==> config.mk <==
export PLATFORM = ihp-sg13g2
export DESIGN_NAME = mult_share_arbiter
export DESIGN_NICKNAME = d
export VERILOG_FILES = /design/src/rtl/mult_share_pkg.sv /design/src/rtl/mult_share_arbiter_rr.sv /design/src/rtl/mult_share_arbiter.sv
export SDC_FILE = /design/constraint.sdc
export NUM_CORES = 1
export LEC_CHECK = 0
export ABC_AREA = 1
export BUFFER_PORTS_ARGS = -buffer_cell sg13g2_buf_1
export CAP_MARGIN = 15
export CORE_MARGIN = 24
export CORE_UTILIZATION = 53
export CTS_BUF_LIST = sg13g2_buf_4
export DETAILED_ROUTE_END_ITERATION = 7
export HOLD_SLACK_MARGIN = 0.05
export PLACE_DENSITY = 0.89
export RECOVER_POWER = 50
export SLEW_MARGIN = 20
export SYNTH_ARGS = -nofsm -noshare
export SYNTH_HDL_FRONTEND = slang
export SYNTH_SLANG_ARGS = --single-unit
export TNS_END_PERCENT = 30
==> constraint.sdc <==
create_clock -name clk -period 4.7 [get_ports clk]
set_input_delay 0.94 -clock clk [delete_from_list [all_inputs] [get_ports clk]]
set_output_delay 0.94 -clock clk [all_outputs]
set_load 0.05 [all_outputs]
==> src/rtl/mult_share_pkg.sv <==
// Shared types for the multiplier-sharing arbiter: FSM state, in-flight tag, ID width helper.
package mult_share_pkg;

    localparam int unsigned TAG_ID_W = 8;

    typedef enum logic [1:0] {
        ST_IDLE   = 2'd0,
        ST_ACTIVE = 2'd1,
        ST_DRAIN  = 2'd2
    } state_e;

    typedef struct packed {
        logic                valid;
        logic [TAG_ID_W-1:0] id;
    } tag_t;

    function automatic int unsigned id_width(input int unsigned n);
        return (n > 1) ? $clog2(n) : 1;
    endfunction

endpackage

==> src/rtl/mult_share_arbiter_rr.sv <==
// Combinational round-robin picker: first requester at or after the pointer wins.
module rr_arbiter #(
    parameter int unsigned N_REQ = 4,
    parameter int unsigned ID_W  = 2
) (
    input  logic [N_REQ-1:0] i_req,
    input  logic [ID_W-1:0]  i_ptr,
    input  logic             i_en,
    output logic [N_REQ-1:0] o_gnt,
    output logic [ID_W-1:0]  o_gnt_id,
    output logic [ID_W-1:0]  o_next_ptr,
    output logic             o_any
);

    always_comb begin : p_pick
        logic [ID_W-1:0] idx;
        o_gnt      = '0;
        o_gnt_id   = '0;
        o_next_ptr = i_ptr;
        o_any      = 1'b0;
        idx        = '0;
        for (int unsigned k = 0; k < N_REQ; k++) begin
            idx = ID_W'((32'(i_ptr) + k) % N_REQ);
            if (i_en && !o_any && i_req[idx]) begin
                o_any      = 1'b1;
                o_gnt[idx] = 1'b1;
                o_gnt_id   = idx;
                o_next_ptr = ID_W'((32'(idx) + 32'd1) % N_REQ);
            end
        end
    end

endmodule

==> src/rtl/mult_share_arbiter.sv <==
// Round-robin front end sharing one fixed-latency pipelined multiplier among N_REQ clients.
// Optional MULT_SHARE_ARB_CHECK_EN: sticky err when mul_done disagrees with the head tag.
module mult_share_arbiter
    import mult_share_pkg::*;
#(
    parameter  int unsigned WL      = 32,
    parameter  int unsigned N_REQ   = 4,
    parameter  int unsigned MUL_LAT = 4,
    localparam int unsigned ID_W    = id_width(N_REQ)
) (
    input  logic                clk,
    input  logic                reset_n,
    input  logic [N_REQ-1:0]    req_valid,
    output logic [N_REQ-1:0]    req_ready,
    input  logic [N_REQ*WL-1:0] req_a,
    input  logic [N_REQ*WL-1:0] req_b,
    input  logic                flush,
    output logic                flush_done,
    output logic                busy,
    output logic                mul_start,
    output logic [WL-1:0]       mul_multiplier,
    output logic [WL-1:0]       mul_multiplicand,
    input  logic                mul_done,
    input  logic [2*WL-1:0]     mul_product,
    output logic                rsp_valid,
    output logic [ID_W-1:0]     rsp_id,
    output logic [2*WL-1:0]     rsp_product,
    output logic                err
);

    state_e          r_state, w_state_nxt;
    logic [ID_W-1:0] r_ptr, w_next_ptr, w_gnt_id;
    logic            w_any_gnt, w_en, w_tags_pre, w_empty, w_flush_done_nxt;
    logic            r_issue_vld, r_busy, r_flush_done, r_rsp_valid;
    logic [ID_W-1:0] r_issue_id, r_rsp_id;
    logic [WL-1:0]   r_mul_a, r_mul_b;
    logic [2*WL-1:0] r_rsp_product;
    tag_t            r_tag [MUL_LAT];

    // Reset is folded in so req_ready reads 0 while reset is held.
    assign w_en = reset_n && (r_state != ST_DRAIN) && !flush;

    rr_arbiter #(.N_REQ(N_REQ), .ID_W(ID_W)) u_rr (
        .i_req      (req_valid),
        .i_ptr      (r_ptr),
        .i_en       (w_en),
        .o_gnt      (req_ready),
        .o_gnt_id   (w_gnt_id),
        .o_next_ptr (w_next_ptr),
        .o_any      (w_any_gnt)
    );

    always_comb begin
        w_tags_pre = 1'b0;
        for (int unsigned i = 0; i + 1 < MUL_LAT; i++) begin
            w_tags_pre = w_tags_pre | r_tag[i].valid;
        end
    end

    assign w_empty = !r_issue_vld && !w_tags_pre && !r_tag[MUL_LAT-1].valid;

    always_comb begin
        w_state_nxt      = r_state;
        w_flush_done_nxt = 1'b0;
        case (r_state)
            ST_IDLE: begin
                if (flush)          w_state_nxt = ST_DRAIN;
                else if (w_any_gnt) w_state_nxt = ST_ACTIVE;
            end
            ST_ACTIVE: begin
                if (flush)                       w_state_nxt = ST_DRAIN;
                else if (w_empty && !w_any_gnt)  w_state_nxt = ST_IDLE;
            end
            ST_DRAIN: begin
                if (w_empty) begin
                    w_state_nxt      = ST_IDLE;
                    w_flush_done_nxt = 1'b1;
                end
            end
            default: w_state_nxt = ST_IDLE;
        endcase
    end

    always_ff @(posedge clk or negedge reset_n) begin
        if (!reset_n) begin
            r_state       <= ST_IDLE;
            r_ptr         <= '0;
            r_issue_vld   <= 1'b0;
            r_issue_id    <= '0;
            r_mul_a       <= '0;
            r_mul_b       <= '0;
            r_busy        <= 1'b0;
            r_flush_done  <= 1'b0;
            r_rsp_valid   <= 1'b0;
            r_rsp_id      <= '0;
            r_rsp_product <= '0;
        end else begin
            r_state      <= w_state_nxt;
            r_flush_done <= w_flush_done_nxt;
            r_issue_vld  <= w_any_gnt;
            // busy mirrors next cycle's occupancy of the issue reg and tag pipe
            r_busy       <= w_any_gnt | r_issue_vld | w_tags_pre;
            if (w_any_gnt) begin
                r_ptr      <= w_next_ptr;
                r_issue_id <= w_gnt_id;
                r_mul_a    <= req_a[32'(w_gnt_id)*WL +: WL];
                r_mul_b    <= req_b[32'(w_gnt_id)*WL +: WL];
            end
            r_rsp_valid <= mul_done & r_tag[MUL_LAT-1].valid;
            if (mul_done && r_tag[MUL_LAT-1].valid) begin
                r_rsp_id      <= r_tag[MUL_LAT-1].id[ID_W-1:0];
                r_rsp_product <= mul_product;
            end
        end
    end

    // Tag pipe aligned so the last entry is valid in the cycle mul_done is due.
    always_ff @(posedge clk or negedge reset_n) begin
        if (!reset_n) begin
            for (int unsigned i = 0; i < MUL_LAT; i++) r_tag[i] <= '0;
        end else begin
            r_tag[0] <= '{valid: r_issue_vld, id: TAG_ID_W'(r_issue_id)};
            for (int unsigned i = 1; i < MUL_LAT; i++) r_tag[i] <= r_tag[i-1];
        end
    end

`ifdef MULT_SHARE_ARB_CHECK_EN
    logic r_err;
    always_ff @(posedge clk or negedge reset_n) begin
        if (!reset_n)                               r_err <= 1'b0;
        else if (mul_done != r_tag[MUL_LAT-1].valid) r_err <= 1'b1;
    end
    assign err = r_err;
`else
    assign err = 1'b0;
`endif

    assign mul_start        = r_issue_vld;
    assign mul_multiplier   = r_mul_a;
    assign mul_multiplicand = r_mul_b;
    assign busy             = r_busy;
    assign flush_done       = r_flush_done;
    assign rsp_valid        = r_rsp_valid;
    assign rsp_id           = r_rsp_id;
    assign rsp_product      = r_rsp_product;

endmodule

==> results.md, run 1 <==
Worst hold path:
- The path class of the tightest hold or removal check is reg2reg.
- For hold timing, the worst endpoint is r_tag[10].
- The startpoint of the most critical hold path is r_tag[19].
- The worst hold path cell count is 0.

Clock network:
- The number of hold buffers added after CTS was 0.
- The maximum clock path buffer count is 3.
- The number of gates given a new drive strength after cts is 0.
- The cell chosen for the clock root is sg13g2_buf_4.
- Clock tree synthesis inserted a total of 49 buffers.
- The count of buffers added by post-CTS timing repair for setup is 0.
- TritonCTS built the clock tree.
- The clock-pin slew on the worst setup and hold paths is 0.04 ns.
- The clock drives 152 sinks.
- The H-tree level count is 5.
- The later pin in the worst-skew pair is clocked with a latency of 0.39 ns.

Final layout:
- The area overhead of the layout relative to synthesis is 26.0%.
- The post-route netlist has 4.36% of its cells at a drive strength greater than 1.
- The final cell count without fillers is 1604.
- The number of antenna repair diodes is 0.
- For this run, the post-layout net count is 1926.

Floorplanning:
- The number of top-level pins is 467.
- The number of placement rows is 44.
- The starting density of the core is 54.9%.
- The die extent in x is 220 um.
- The well-tap cell count is 0.
- The area of the core is 28600 um^2.
- The die covers 48500 um^2.
- The floorplan die height is 220 um.

Global routing:
- The number of antenna violations at the first check in global routing was 0.
- The via count of the first global-routing pass came to 9199.
- Global routing used 12.5% of the available tracks.
- The global-route wire length before repair is 68.1 mm.
- Entering global routing, the biggest net connects 17 pins.
- The total congestion overflow is 0.

Routing:
- Detailed routing inserted a total of 8918 vias.
- The number of violations reported at the end of detailed-routing iteration 0 is 598.
- Detailed routing placed a total of 1.86 mm of wire on Metal4.
- In the final routing, the length of wire on Metal2 measures 22.9 mm.
- For this run, design rule violations remaining after detail routing come to 0.
- The Metal3 routed wirelength is 22.0 mm.
- Dividing the detail-routed via count by the number of cells gives 5.56.
- The first-pass iteration count of the detailed router is 5.
- The average routed wire per standard cell is 29.2 um.
- The count of nets left with antenna violations once routing finished came out at 0.
- After detailed routing, the total wire length is 46.9 mm.

Setup path:
- The destination of the worst register-to-register timing path is mul_multiplier[14].
- The largest incremental delay on the critical path is 0.22 ns.
- The arrival time of data at the critical path endpoint is 2.25 ns.
- Counting cells, the worst reg-to-reg path comes to 20.
- The worst setup path is of the in2out kind.
- The worst-path maximum fanout is 7.
- The critical path goes through buf_1, nand2_1, nor2_2, nand2_2, a21oi_1, inv_1, nand3_1, inv_1, nor2_1, nor2_1, nand2_1, nand3_1, buf_1.
- The number of buffers and inverters on the critical path is 4.
- The reg2reg setup slack is 1.78 ns.
- Data on the critical path is required at its endpoint by 3.76 ns.
- The critical path startpoint category is an input port.
- The worst register-to-register path begins at r_ptr[0].
- The library cell contributing the largest single delay on the critical path is sg13g2_buf_1.
- The kind of cell with the highest combined delay along the critical path is simple AND/OR/NAND/NOR gates.
- The worst setup path is captured at an output port.

Status:
- The checks that failed: max-fanout violations.
- The run finished, with violations left.

Power and ir drop:
- The total power consumption of the routed design is 7.10 mW.
- The power density over the cells is 359 nW/um^2.
- In this run the static leakage power is 671 nW.
- The worst-case IR drop observed on VDD is 8.95 mV.

Yosys:
- The most common cell in the synthesized netlist is sg13g2_nand3_1.
- The commonest cells after synthesis are sg13g2_nand3_1 (209), sg13g2_nand2_1 (193), sg13g2_nand2b_1 (167).
- The cell type with the largest total area after synthesis is sg13g2_dfrbpq_1.
- The number of nets handed over by synthesis was 1365.
- By area the synthesized netlist is led by sg13g2_dfrbpq_1 (47%), sg13g2_nand3_1 (12%), sg13g2_nand2b_1 (9.6%), sg13g2_nand2_1 (8.9%), sg13g2_mux2_1 (7.6%).
- The number of standard cells after synthesis is 1037.
- The share of the Yosys chip area taken by registers is 47.4%.
- After synthesis the netlist holds a flip-flop and latch count of 152.
- Synthesis instantiated 29 different standard cells from the library.
- The area fraction of the dominant cell type after synthesis is 47.4%.
- In this run the cell area of the synthesized design comes to 15700 um^2.
- The average footprint of a synthesized cell is 15.1 um^2.
- The flip-flop cell with the highest count after synthesis is sg13g2_dfrbpq_1.
- The synthesis warning total is 1.

STA:
- The number of max-fanout violations in the final report is 1.
- Setup repair after global routing left no endpoint under its margin.
- The final critical path takes up 67.9% of the cycle.
- The routed design could run at a clock period as short as 3.19 ns.
- The number of pins with negative max-slew slack in the final report is 0.
- Setup violations remaining at the end of the flow were counted as 0.
- Setup total negative slack on the finished layout was measured at 0 ns.
- The worst-case headroom to the max-slew limit is 88.0%.
- The achievable clock frequency is 313 MHz.
- The worst-case setup margin in the final layout is 1.51 ns.
- At the pin with the least slew margin, the transition time is 0.300 ns.
- The hold violation total from the final report came to 0.
- The final clock skew is 0.0114 ns.

Place:
- The number of buffers added on ports is 465.
- The instance count after placement with tap cells included is 1547.
- The pre-CTS setup slack is 1.40 ns.
- The half-perimeter wire length after placement is 39.5 mm.
- The placer congestion estimate is 0.632.

Job:
- Max-cap violations in this run came to 0.
-- state kept, by name, summed over array words and instances (netlist names) --
register / cells
r_tag: 12
mul_start: 1
r_state: 2
r_issue_id: 2
r_ptr: 2
busy: 1
flush_done: 1
rsp_id: 2
rsp_product: 64
mul_multiplicand: 32
rsp_valid: 1
mul_multiplier: 32
-- layer usage --
metal | track usage, % | part of all wire (%)
Metal5 | 0 | 0.10
Metal4 | 0.637 | 4.0
Metal2 | 29.8 | 49
Metal3 | 20.6 | 47
-- placed cells by master (no fill, tap or decap), types with 3 or more instances in the layout --
| cell | count |
|---|---|
| sg13g2_o21ai_1 | 8 |
| sg13g2_nand3_1 | 209 |
| sg13g2_nand2b_1 | 167 |
| sg13g2_dfrbpq_1 | 152 |
| sg13g2_nor2_2 | 6 |
| sg13g2_nor2b_1 | 3 |
| sg13g2_a21oi_1 | 4 |
| sg13g2_mux2_1 | 66 |
| sg13g2_inv_2 | 5 |
| sg13g2_buf_4 | 49 |
| sg13g2_buf_1 | 581 |
| sg13g2_nand2_2 | 3 |
| sg13g2_inv_1 | 98 |
| sg13g2_nand2_1 | 193 |
| sg13g2_nand3b_1 | 17 |
| sg13g2_nor2_1 | 27 |
-- per-stage QoR --
stage,hold slack (ns),instance area [um^2],util (%)
floorplan,0.184,15700,-
global placement,0.184,19000,66.6
detailed placement,0.185,19000,66.6
CTS,0.197,19800,69.3
global route,0.199,19800,69.2
finish,0.195,19800,69.2
-- worst reg2reg max path, stage by stage, from the launching register on --
cell and delay (ns):
sg13g2_dfrbpq_1 0.23, sg13g2_buf_1 0.19, sg13g2_inv_2 0.09, sg13g2_nand2_1 0.07, sg13g2_nand3_1 0.10, sg13g2_nand2_2 0.07
sg13g2_a21oi_1 0.08, sg13g2_a21oi_2 0.12, sg13g2_nand2_2 0.07, sg13g2_nor2b_1 0.23, sg13g2_inv_2 0.08, sg13g2_nand2_1 0.06
sg13g2_nand2_1 0.21, sg13g2_inv_4 0.11, sg13g2_buf_1 0.17, sg13g2_buf_1 0.19, sg13g2_buf_1 0.18, sg13g2_buf_1 0.19
sg13g2_buf_1 0.20, sg13g2_nand3_1 0.12, sg13g2_nand3_1 0.06
-- final cells by class --
class	instances	area, um^2
repair buffers	581	4220
flip-flops and latches	152	7450
multi-input cells	715	6800
clock buffers	49	711
tie cells	1	7.26
clock inverters	8	43.5
inverters	98	566
fillers	1362	8790
-- report_power, final --
part	switching, mW	internal, mW	total [mW]
logic	2.47	1.07	3.54
registers	0.209	2.64	2.85
clock network	0.326	0.385	0.712
total	3.01	4.09	7.10
-- worst max-delay path by stage --
stage / from / end / slack, ns / cells after the start
finish: reset_n / req_ready[3] / 1.51 / 13
CTS: reset_n / req_ready[1] / 1.58 / 12
detailed placement: reset_n / mul_multiplier[8] / 1.40 / 18
floorplan: flush / req_ready[0] / 1.77 / 10
global placement: reset_n / mul_multiplier[14] / 1.58 / 18
global route: reset_n / req_ready[1] / 1.36 / 13
-- cell families after synthesis --
| logic type | Yosys count | share of synthesized area, % |
|---|---|---|
| DFF | 152 | 47.4 |
| and+or+nand+nor | 633 | 34.6 |
| other | 1 | 0.0462 |
| AOI/OAI and AO/OA | 16 | 1.07 |
| muxes | 66 | 7.63 |
| buffers and inverters | 169 | 9.20 |
Power figures use the tool's default switching activity.
==> inputs of run 2 (changes only) <==
--- a/config.mk
+++ b/config.mk
@@ -9,11 +9,11 @@
 export BUFFER_PORTS_ARGS = -buffer_cell sg13g2_buf_1
 export CAP_MARGIN = 15
 export CORE_MARGIN = 24
-export CORE_UTILIZATION = 53
+export CORE_UTILIZATION = 49
 export CTS_BUF_LIST = sg13g2_buf_4
 export DETAILED_ROUTE_END_ITERATION = 7
 export HOLD_SLACK_MARGIN = 0.05
-export PLACE_DENSITY = 0.89
+export PLACE_DENSITY = 0.83
 export RECOVER_POWER = 50
 export SLEW_MARGIN = 20
 export SYNTH_ARGS = -nofsm -noshare
==> constraint.sdc (replaced) <==
create_clock -name clk -period 3.2 [get_ports clk]
set_input_delay 0.64 -clock clk [delete_from_list [all_inputs] [get_ports clk]]
set_output_delay 0.64 -clock clk [all_outputs]
set_load 0.05 [all_outputs]
==> results.md, run 2 (synthesis gave the netlist of run 1 again) <==
Status:
- The flow ran to the end, but the final reports show violations.
- The checks that failed: max-fanout violations.

Clock network:
- TritonCTS built the clock tree.
- The clock sink count is 152 (unchanged).
- The H-tree level count was 5 (unchanged).
- The clock-pin slew on the worst setup and hold paths is 0.04 ns (about the same).
- The maximum clock path buffer count is 3 (unchanged).
- The count of buffers added by post-CTS timing repair for setup is 0 (unchanged).
- The clock insertion delay at the later pin of the skew report is 0.39 ns (about the same).
- The cell chosen for the clock root is sg13g2_buf_4.
- The number of gates given a new drive strength after cts came to 0 (unchanged).
- The number of buffers inserted during clock tree synthesis came to 49 (unchanged).
- The hold buffer count at cts came to 0 (unchanged).

Floorplanning:
- The starting density of the core came to 50.6% (-4.4 points).
- The floorplan die height came to 227 um (+3.1%).
- The well-tap cell count came to 0 (unchanged).
- The die extent in x is 227 um (+3.1%).
- The die area was 51500 um^2 (+6.4%).
- The number of top-level pins was 467 (unchanged).
- The number of placement rows is 46 (+4.5%).
- The area of the core is 31000 um^2 (+8.6%).

Worst hold path:
- The startpoint of the most critical hold path is r_tag[19].
- The path with the worst hold slack has its endpoint at r_tag[10].
- The worst hold path cell count came to 0 (unchanged).
- The classification of the worst-slack hold path is reg2reg.

Routing:
- The Metal3 routed wirelength is 22.0 mm (-0.13%).
- The wire length on Metal2 is 21.9 mm (-4.4%).
- The vias per cell is 5.41 (-2.6%).
- The first-pass iteration count of the detailed router was 4 (-1).
- The count of antenna-violating nets left after detailed routing is 0 (unchanged).
- The detailed-routed wire length on Metal4 is 1.26 mm (-32%).
- The via count of the routed design is 8704 (-2.4%).
- The average routed wire per standard cell was 28.1 um (-3.8%).
- The total length of routed wires came to 45.2 mm (-3.6%).
- The remaining routing DRC violations is 0 (unchanged).
- The number of violations reported at the end of detailed-routing iteration 0 came to 448 (-25%).

Power and ir drop:
- The maximum resistive drop on vdd is 6.43 mV (-28%).
- The total power consumption of the routed design came to 10.4 mW (+46%).
- The fraction of power consumed by combinational cells is 50.0% (about the same).
- The internal power consumption is 6.04 mW (+47%).
- The switching share of power is 42.0% (-0.39 points).
- The static power due to leakage is 813 nW (+21%).
- The power density over the cells is 524 nW/um^2 (+46%).
- The switching component of the power was 4.37 mW (+45%).
- The power share of the clock group came to 10.1% (about the same).
- The sequential fraction of design power is 39.9% (-0.2 points).

Place:
- The cell area after placement came to 19100 um^2 (+0.20%).
- The number of buffers added on ports came to 465 (unchanged).
- The instance count after placement with tap cells included is 1551 (+0.26%).
- The pre-CTS setup slack is 0.441 ns (-0.962 ns).
- The placer congestion estimate is 0.636 (+0.62%).
- The half-perimeter wire length after placement is 38.5 mm (-2.5%).

STA:
- The transition at the pin with the smallest max-transition slack was 0.272 ns (-0.0278 ns).
- The hold violation total from the final report is 0 (unchanged).
- The worst-case setup margin in the final layout is 0.618 ns (-0.889 ns).
- The worst-case headroom to the max-slew limit is 89.1% (+1.1 points).
- The number of max-fanout violations in the final report is 1 (unchanged).
- The period utilization is 80.7%.
- The final clock skew is 0.0134 ns (+0.00204 ns).
- The worst path needs 2.58 ns of the cycle, external delays included.
- The minimum hold slack is 0.195 ns (-0.000187 ns).
- The number of pins with negative max-slew slack in the final report is 0 (unchanged).
- The final total negative setup slack is 0 ns (unchanged).
- Setup repair after global routing left no endpoint under its margin.
- The final setup violation count is 0 (unchanged).
- The achievable clock frequency is 387 MHz.

Setup path:
- The arrival time of data at the critical path endpoint is 1.94 ns (-0.31 ns).
- Broken down by cell family, the worst path's largest delay share belongs to simple AND/OR/NAND/NOR gates.
- The largest incremental delay on the critical path is 0.23 ns (about the same).
- The depth of the worst register-to-register path is 20 (unchanged).
- STA classifies the critical path endpoint as an output port.
- The worst setup path is of the reg2out kind.
- The reg2reg setup slack is 0.70 ns (-1.08 ns).
- In this run the worst setup path begins at r_ptr[0].
- STA classifies the critical path startpoint as a register.
- Walking the worst path, the cells encountered are buf_1, inv_2, nor2_2, nor2_2, inv_2, nand2b_2, a21oi_2, nand3_1, nand2b_1, nand3_1, buf_1.
- The number of buffers and inverters on the critical path is 4 (unchanged).
- In this run the critical register-to-register path is launched from r_ptr[0].
- The worst register-to-register path ends at mul_multiplicand[19].
- The data required time at the worst endpoint is 2.56 ns (-1.20 ns).
- The worst-path maximum fanout is 8 (+1).
- The largest individual stage delay along the critical path comes from the cell sg13g2_dfrbpq_1.

Final layout:
- The final standard cell utilization of the core is 63.9% (-5.4 points).
- Leaving out fill and tap cells, the most frequent cells in the layout are sg13g2_buf_1 (580), sg13g2_nand3_1 (209), sg13g2_nand2_1 (193).
- The final design instance area without fill is 19800 um^2 (+0.24%).
- Leaving out fill and tap cells, the most frequent cell in the layout is sg13g2_buf_1.
- The net count reported at finish is 1930 (+0.21%).
- The layout cell share with drive strength beyond 1 is 4.79% (+0.42 points).
- The number of antenna repair diodes is 0 (unchanged).
- The flip-flop count of the largest register after layout is 64 (unchanged).
- The final cell count without fillers came to 1608 (+0.25%).
- Compared with the post-synthesis result, the final layout area differs by 26.3%.

Global routing:
- The via count of the first global-routing pass was 9064 (-1.5%).
- The global-route wire length before repair was 65.9 mm (-3.1%).
- The pin count of the biggest net entering global routing is 17 (unchanged).
- The number of antenna violations at the first check in global routing came to 0 (unchanged).
- The total congestion overflow is 0 (unchanged).
- The overall track demand over capacity in global routing is 11.3% (-1.2 points).

Job:
- The count of maximum capacitance violations came to 0 (unchanged).
==> run 2: cell types whose count changed in the layout (fill, tap and decap cells not counted), sizes merged <==
| cell | change |
|---|---|
| buf | +4 |
==> run 2: power by group through the flow <==
stage,registers (mW),logic (mW),clock network (mW)
global placement,4.15,5.10,0
detailed placement,4.18,5.19,0
floorplan,5.47,2.76,0
global route,4.22,5.67,1.16
CTS,4.16,5.21,1.06
finish,4.16,5.20,1.05
==> run 2: metal layers <==
metal,part of all wire (%),track usage [%]
Metal4,2.8,0.332
Metal2,49,25.9
Metal5,0,0
Metal3,49,19.6
==> run 2: cell type report <==
type / count / area, um^2
Sequential cell: 152 / 7450
Clock buffer: 49 / 711
Inverter: 98 / 566
Tie cell: 1 / 7.26
Fill cell: 1593 / 11200
Multi-Input combinational cell: 715 / 6810
Timing Repair Buffer: 585 / 4250
Clock inverter: 8 / 43.5
==> run 2: worst max path at each step <==
stage                                       to  slack, ns  depth (start not counted)
after floorplan                   req_ready[0]       0.87                         10
after global placement    mul_multiplicand[18]       0.53                         16
after detailed placement  mul_multiplicand[19]       0.44                         19
after CTS                         req_ready[0]       0.60                          9
after global routing              req_ready[3]       0.37                         11
final                             req_ready[2]       0.62                         11
==> run 2: worst register-to-register path, delay by kind of cell, from the launching register on <==
family	cells	stage delay, ns
buffers and inverters	8	1.06
AND/OR/NAND/NOR	11	0.99
AO/OA/AOI/OAI	1	0.09
flip-flops	1	0.23
==> inputs of run 3 (changes only) <==
--- a/config.mk
+++ b/config.mk
@@ -5,15 +5,15 @@
 export SDC_FILE = /design/constraint.sdc
 export NUM_CORES = 1
 export LEC_CHECK = 0
-export ABC_AREA = 1
+export ABC_AREA = 0
 export BUFFER_PORTS_ARGS = -buffer_cell sg13g2_buf_1
 export CAP_MARGIN = 15
 export CORE_MARGIN = 24
-export CORE_UTILIZATION = 49
+export CORE_UTILIZATION = 48
 export CTS_BUF_LIST = sg13g2_buf_4
 export DETAILED_ROUTE_END_ITERATION = 7
 export HOLD_SLACK_MARGIN = 0.05
-export PLACE_DENSITY = 0.83
+export PLACE_DENSITY = 0.84
 export RECOVER_POWER = 50
 export SLEW_MARGIN = 20
 export SYNTH_ARGS = -nofsm -noshare
==> constraint.sdc (replaced) <==
create_clock -name clk -period 2.4 [get_ports clk]
set_input_delay 0.48 -clock clk [delete_from_list [all_inputs] [get_ports clk]]
set_output_delay 0.48 -clock clk [all_outputs]
set_load 0.05 [all_outputs]
==> results.md, run 3 <==
Setup path:
- The largest incremental delay on the critical path was 0.34 ns (+0.11 ns).
- The worst-path maximum fanout is 6 (-2).
- The cell type group with the largest total delay on the critical path is simple AND/OR/NAND/NOR gates.
- The number of buffers and inverters on the critical path is 1 (-3).
- On the critical path, the stage with the largest delay is an instance of sg13g2_nor4_1.
- The depth of the worst register-to-register path came to 9 (-55%).
- The signal on the critical path passes through nand2b_1, nand3_1, nor4_1, buf_8.
- The worst setup path category is reg2out.
- The reg2reg setup slack is 0.53 ns (-0.17 ns).
- STA classifies the critical path startpoint as a register.
- The worst register-to-register path begins at r_ptr[0].
- The data required time at the worst endpoint is 1.92 ns (-0.64 ns).
- The arrival time of data at the critical path endpoint is 1.46 ns (-0.48 ns).
- In this run the critical register-to-register path is captured at mul_multiplicand[9].
- The worst setup path is captured at an output port.

Yosys:
- The number of standard cells after synthesis came to 687 (-34%).
- The largest family of logic cells by synthesized area is multiplexers.
- Counting instances in the post-synthesis netlist gives the leading cell types as sg13g2_dfrbpq_1 (152), sg13g2_mux2_1 (152), sg13g2_nor2_1 (65).
- The flip-flop cell with the highest count after synthesis is sg13g2_dfrbpq_1.
- The net count of the mapped netlist is 1015 (-26%).
- The fraction of the mapped netlist area in simple logic gates is 9.12% (-26 points).
- The sequential share of the synthesized area is 52.6% (+5.2 points).
- The number of library cell types mapped by synthesis is 30 (+3.4%).
- The compound-gate portion of the synthesized area is 11.4% (+10 points).
- The synthesis warning total is 1 (unchanged).
- The post-synthesis instance area is 14100 um^2 (-9.9%).
- The fraction of synthesized area in multiplexers is 19.5% (+12 points).
- The xor-xnor portion of the synthesized cell area was 0% (unchanged).
- In the post-synthesis netlist, the biggest area contributors are sg13g2_dfrbpq_1 (53%), sg13g2_mux2_1 (19%), sg13g2_nor2_1 (3.3%), sg13g2_o21ai_1 (3.3%), sg13g2_a22oi_1 (3.1%).
- The largest total area in the synthesized netlist belongs to sg13g2_dfrbpq_1.
- The average footprint of a synthesized cell is 20.6 um^2 (+36%).
- The post-synthesis register bit count was 152 (unchanged).
- The area fraction of the dominant cell type after synthesis is 52.6% (+5.2 points).

Final layout:
- The final-layout fill cell count is 1389 (-13%).
- The flip-flop count of the largest register after layout was 64 (unchanged).
- The area overhead of the layout relative to synthesis is 28.9%.
- The number of antenna repair diodes is 0 (unchanged).
- The library cell used most frequently in the layout, excluding fill and tap cells, is sg13g2_buf_1.
- The final design instance area without fill is 18200 um^2 (-8.0%).
- The net count reported at finish is 1577 (-18%).
- In the layout the commonest cells are sg13g2_buf_1 (564), sg13g2_mux2_1 (152), sg13g2_dfrbpq_1 (152).
- The layout cell share with drive strength beyond 1 is 5.98% (+1.2 points).
- The final cell count without fillers is 1255 (-22%).

Routing:
- The average routed wire per standard cell came to 34.2 um (+22%).
- The remaining routing DRC violations was 0 (unchanged).
- The vias per cell is 5.88 (+8.5%).
- The detailed-routed wire length on Metal4 was 995 um (-21%).
- The via count of the routed design was 7374 (-15%).
- The Metal3 routed wirelength was 22.4 mm (+1.9%).
- The count of antenna-violating nets left after detailed routing is 0 (unchanged).
- The first-pass iteration count of the detailed router is 5 (+1).
- The total length of routed wires is 42.9 mm (-5.0%).
- The wire length on Metal2 is 19.4 mm (-12%).
- The number of violations reported at the end of detailed-routing iteration 0 is 332 (-26%).

Worst hold path:
- The worst min-delay path endpoint is r_tag[10].
- The path class of the tightest hold or removal check is reg2reg.
- The worst hold path cell count is 0 (unchanged).
- The startpoint of the most critical hold path is r_tag[19].

STA:
- The final setup violation count came to 0 (unchanged).
- The worst-case setup margin in the final layout was 0.456 ns (-0.162 ns).
- The transition at the pin with the smallest max-transition slack is 0.521 ns (+0.249 ns).
- Setup repair after global routing left no endpoint under its margin.
- The number of pins with negative max-slew slack in the final report is 0 (unchanged).
- The final clock skew is 0.0123 ns (-0.00112 ns).
- The achievable clock frequency is 514 MHz.
- The final total negative setup slack is 0 ns (unchanged).
- In the finished design, the share of the clock period the worst path needs comes to 81.0%.
- The number of max-fanout violations in the final report was 1 (unchanged).
- The worst-case headroom to the max-slew limit is 79.2% (-9.9 points).
- The final critical delay including setup and external delays is 1.94 ns.
- The hold violation total from the final report came to 0 (unchanged).

Global routing:
- The overall track demand over capacity in global routing came to 11.4% (+0.15 points).
- The global-route wire length before repair is 60.7 mm (-7.9%).
- The total congestion overflow came to 0 (unchanged).
- The busiest layer in global routing is Metal2.
- The Metal4 track demand over resource in global routing was 0.164% (-0.17 points).
- The number of antenna violations at the first check in global routing is 0 (unchanged).
- The Metal3 track demand over resource was 21.2% (+1.7 points).
- The pin count of the biggest net entering global routing came to 17 (unchanged).
- The via count of the first global-routing pass is 7993 (-12%).
- The global-route Metal2 utilization came to 24.5% (-1.4 points).

Place:
- The instance count after placement with tap cells included is 1198 (-23%).
- The number of buffers added on ports is 465 (unchanged).
- The placer congestion estimate is 0.669 (+5.3%).
- The cell area after placement is 17500 um^2 (-8.3%).
- The half-perimeter wire length after placement was 36.8 mm (-4.3%).
- The pre-CTS setup slack came to 0.277 ns (-0.164 ns).

Clock network:
- The count of buffers added by post-CTS timing repair for setup is 0 (unchanged).
- The clock sink count was 152 (unchanged).
- The number of gates given a new drive strength after cts is 0 (unchanged).
- The clock insertion delay at the later pin of the skew report is 0.39 ns (about the same).
- The cell chosen for the clock root is sg13g2_buf_4.
- The number of buffers inserted during clock tree synthesis is 49 (unchanged).
- The clock-pin slew on the worst setup and hold paths was 0.05 ns (about the same).
- The H-tree level count is 5 (unchanged).
- The hold buffer count at cts is 0 (unchanged).
- TritonCTS built the clock tree.
- The maximum clock path buffer count was 3 (unchanged).

Floorplanning:
- The starting density of the core is 49.6% (-0.94 points).
- The number of placement rows is 44 (-4.3%).
- The floorplan die height is 220 um (-3.2%).
- The well-tap cell count is 0 (unchanged).
- The die extent in x is 220 um (-3.2%).
- The die area was 48300 um^2 (-6.4%).
- The number of top-level pins was 467 (unchanged).
- The area of the core came to 28500 um^2 (-8.2%).

Power and ir drop:
- The static power due to leakage is 759 nW (-6.7%).
- The maximum resistive drop on vdd is 4.97 mV (-23%).
- The total power consumption of the routed design came to 11.2 mW (+8.1%).
- The power density over the cells was 616 nW/um^2 (+18%).

Status:
- The checks that failed: max-fanout violations.
- The flow ran to the end, but the final reports show violations.

Job:
- The count of maximum capacitance violations came to 0 (unchanged).
[run 3: changes by cell type after synthesis, sizes merged, moves of 40 or more]
cell    previous run  this run
nand3            209         3
nand2            196        10
nand2b           168         7
mux2              66       152
inv               98        29
o21ai              8        51
a22oi              0        40
[run 3: cell type report]
type / instances / area [um^2] / share of cell area [%]
Clock buffer: 49 / 711 / 3.90
Clock inverter: 8 / 43.5 / 0.239
Inverter: 29 / 158 / 0.865
Multi-Input combinational cell: 445 / 5660 / 31.0
Sequential cell: 152 / 7450 / 40.8
Tie cell: 1 / 7.26 / 0.0398
Timing Repair Buffer: 571 / 4210 / 23.1
[run 3: how the worst max path moves through the flow]
| stage | from | end | slack (ns) | cells after the start |
|---|---|---|---|---|
| 3_3_place_gp | req_valid[1] | mul_multiplier[10] | 0.41 | 9 |
| 2_1_floorplan | req_valid[3] | req_ready[1] | 0.52 | 4 |
| 6_report | r_state[0] | req_ready[1] | 0.46 | 4 |
| 3_5_place_dp | req_valid[1] | mul_multiplicand[9] | 0.28 | 9 |
| 5_1_grt | r_ptr[1] | req_ready[0] | 0.31 | 7 |
| 4_1_cts | r_ptr[1] | req_ready[0] | 0.43 | 7 |
[run 3: through the flow]
stage	utilization, %	hold slack, ns
finish	64.0	0.194
global route	64.0	0.178
CTS	64.0	0.191
detailed placement	61.4	0.184
global placement	61.3	0.184
floorplan	-	0.184
[run 3: kinds of logic (layout without fill, tap and decap cells)]
| kind of cell | count (synthesis) | after routing |
|---|---|---|
| AO/OA/AOI/OAI | 151 | 151 |
| buffers and inverters | 89 | 657 |
| flip-flops | 152 | 152 |
| other | 1 | 1 |
| multiplexers | 152 | 152 |
| AND/OR/NAND/NOR | 142 | 142 |
[run 3: where the power goes]
part,internal (mW),switching (mW)
sequential,5.01,0.362
clock,0.755,0.644
combinational,1.36,3.11
total,7.12,4.12
[run 3: layer usage]
metal | part of all wire (%) | vias up
Metal4 | 2.3 | 6
Metal5 | 0.29 | -
Metal3 | 52 | 186
Metal2 | 45 | 3470
Metal1 | - | 3712
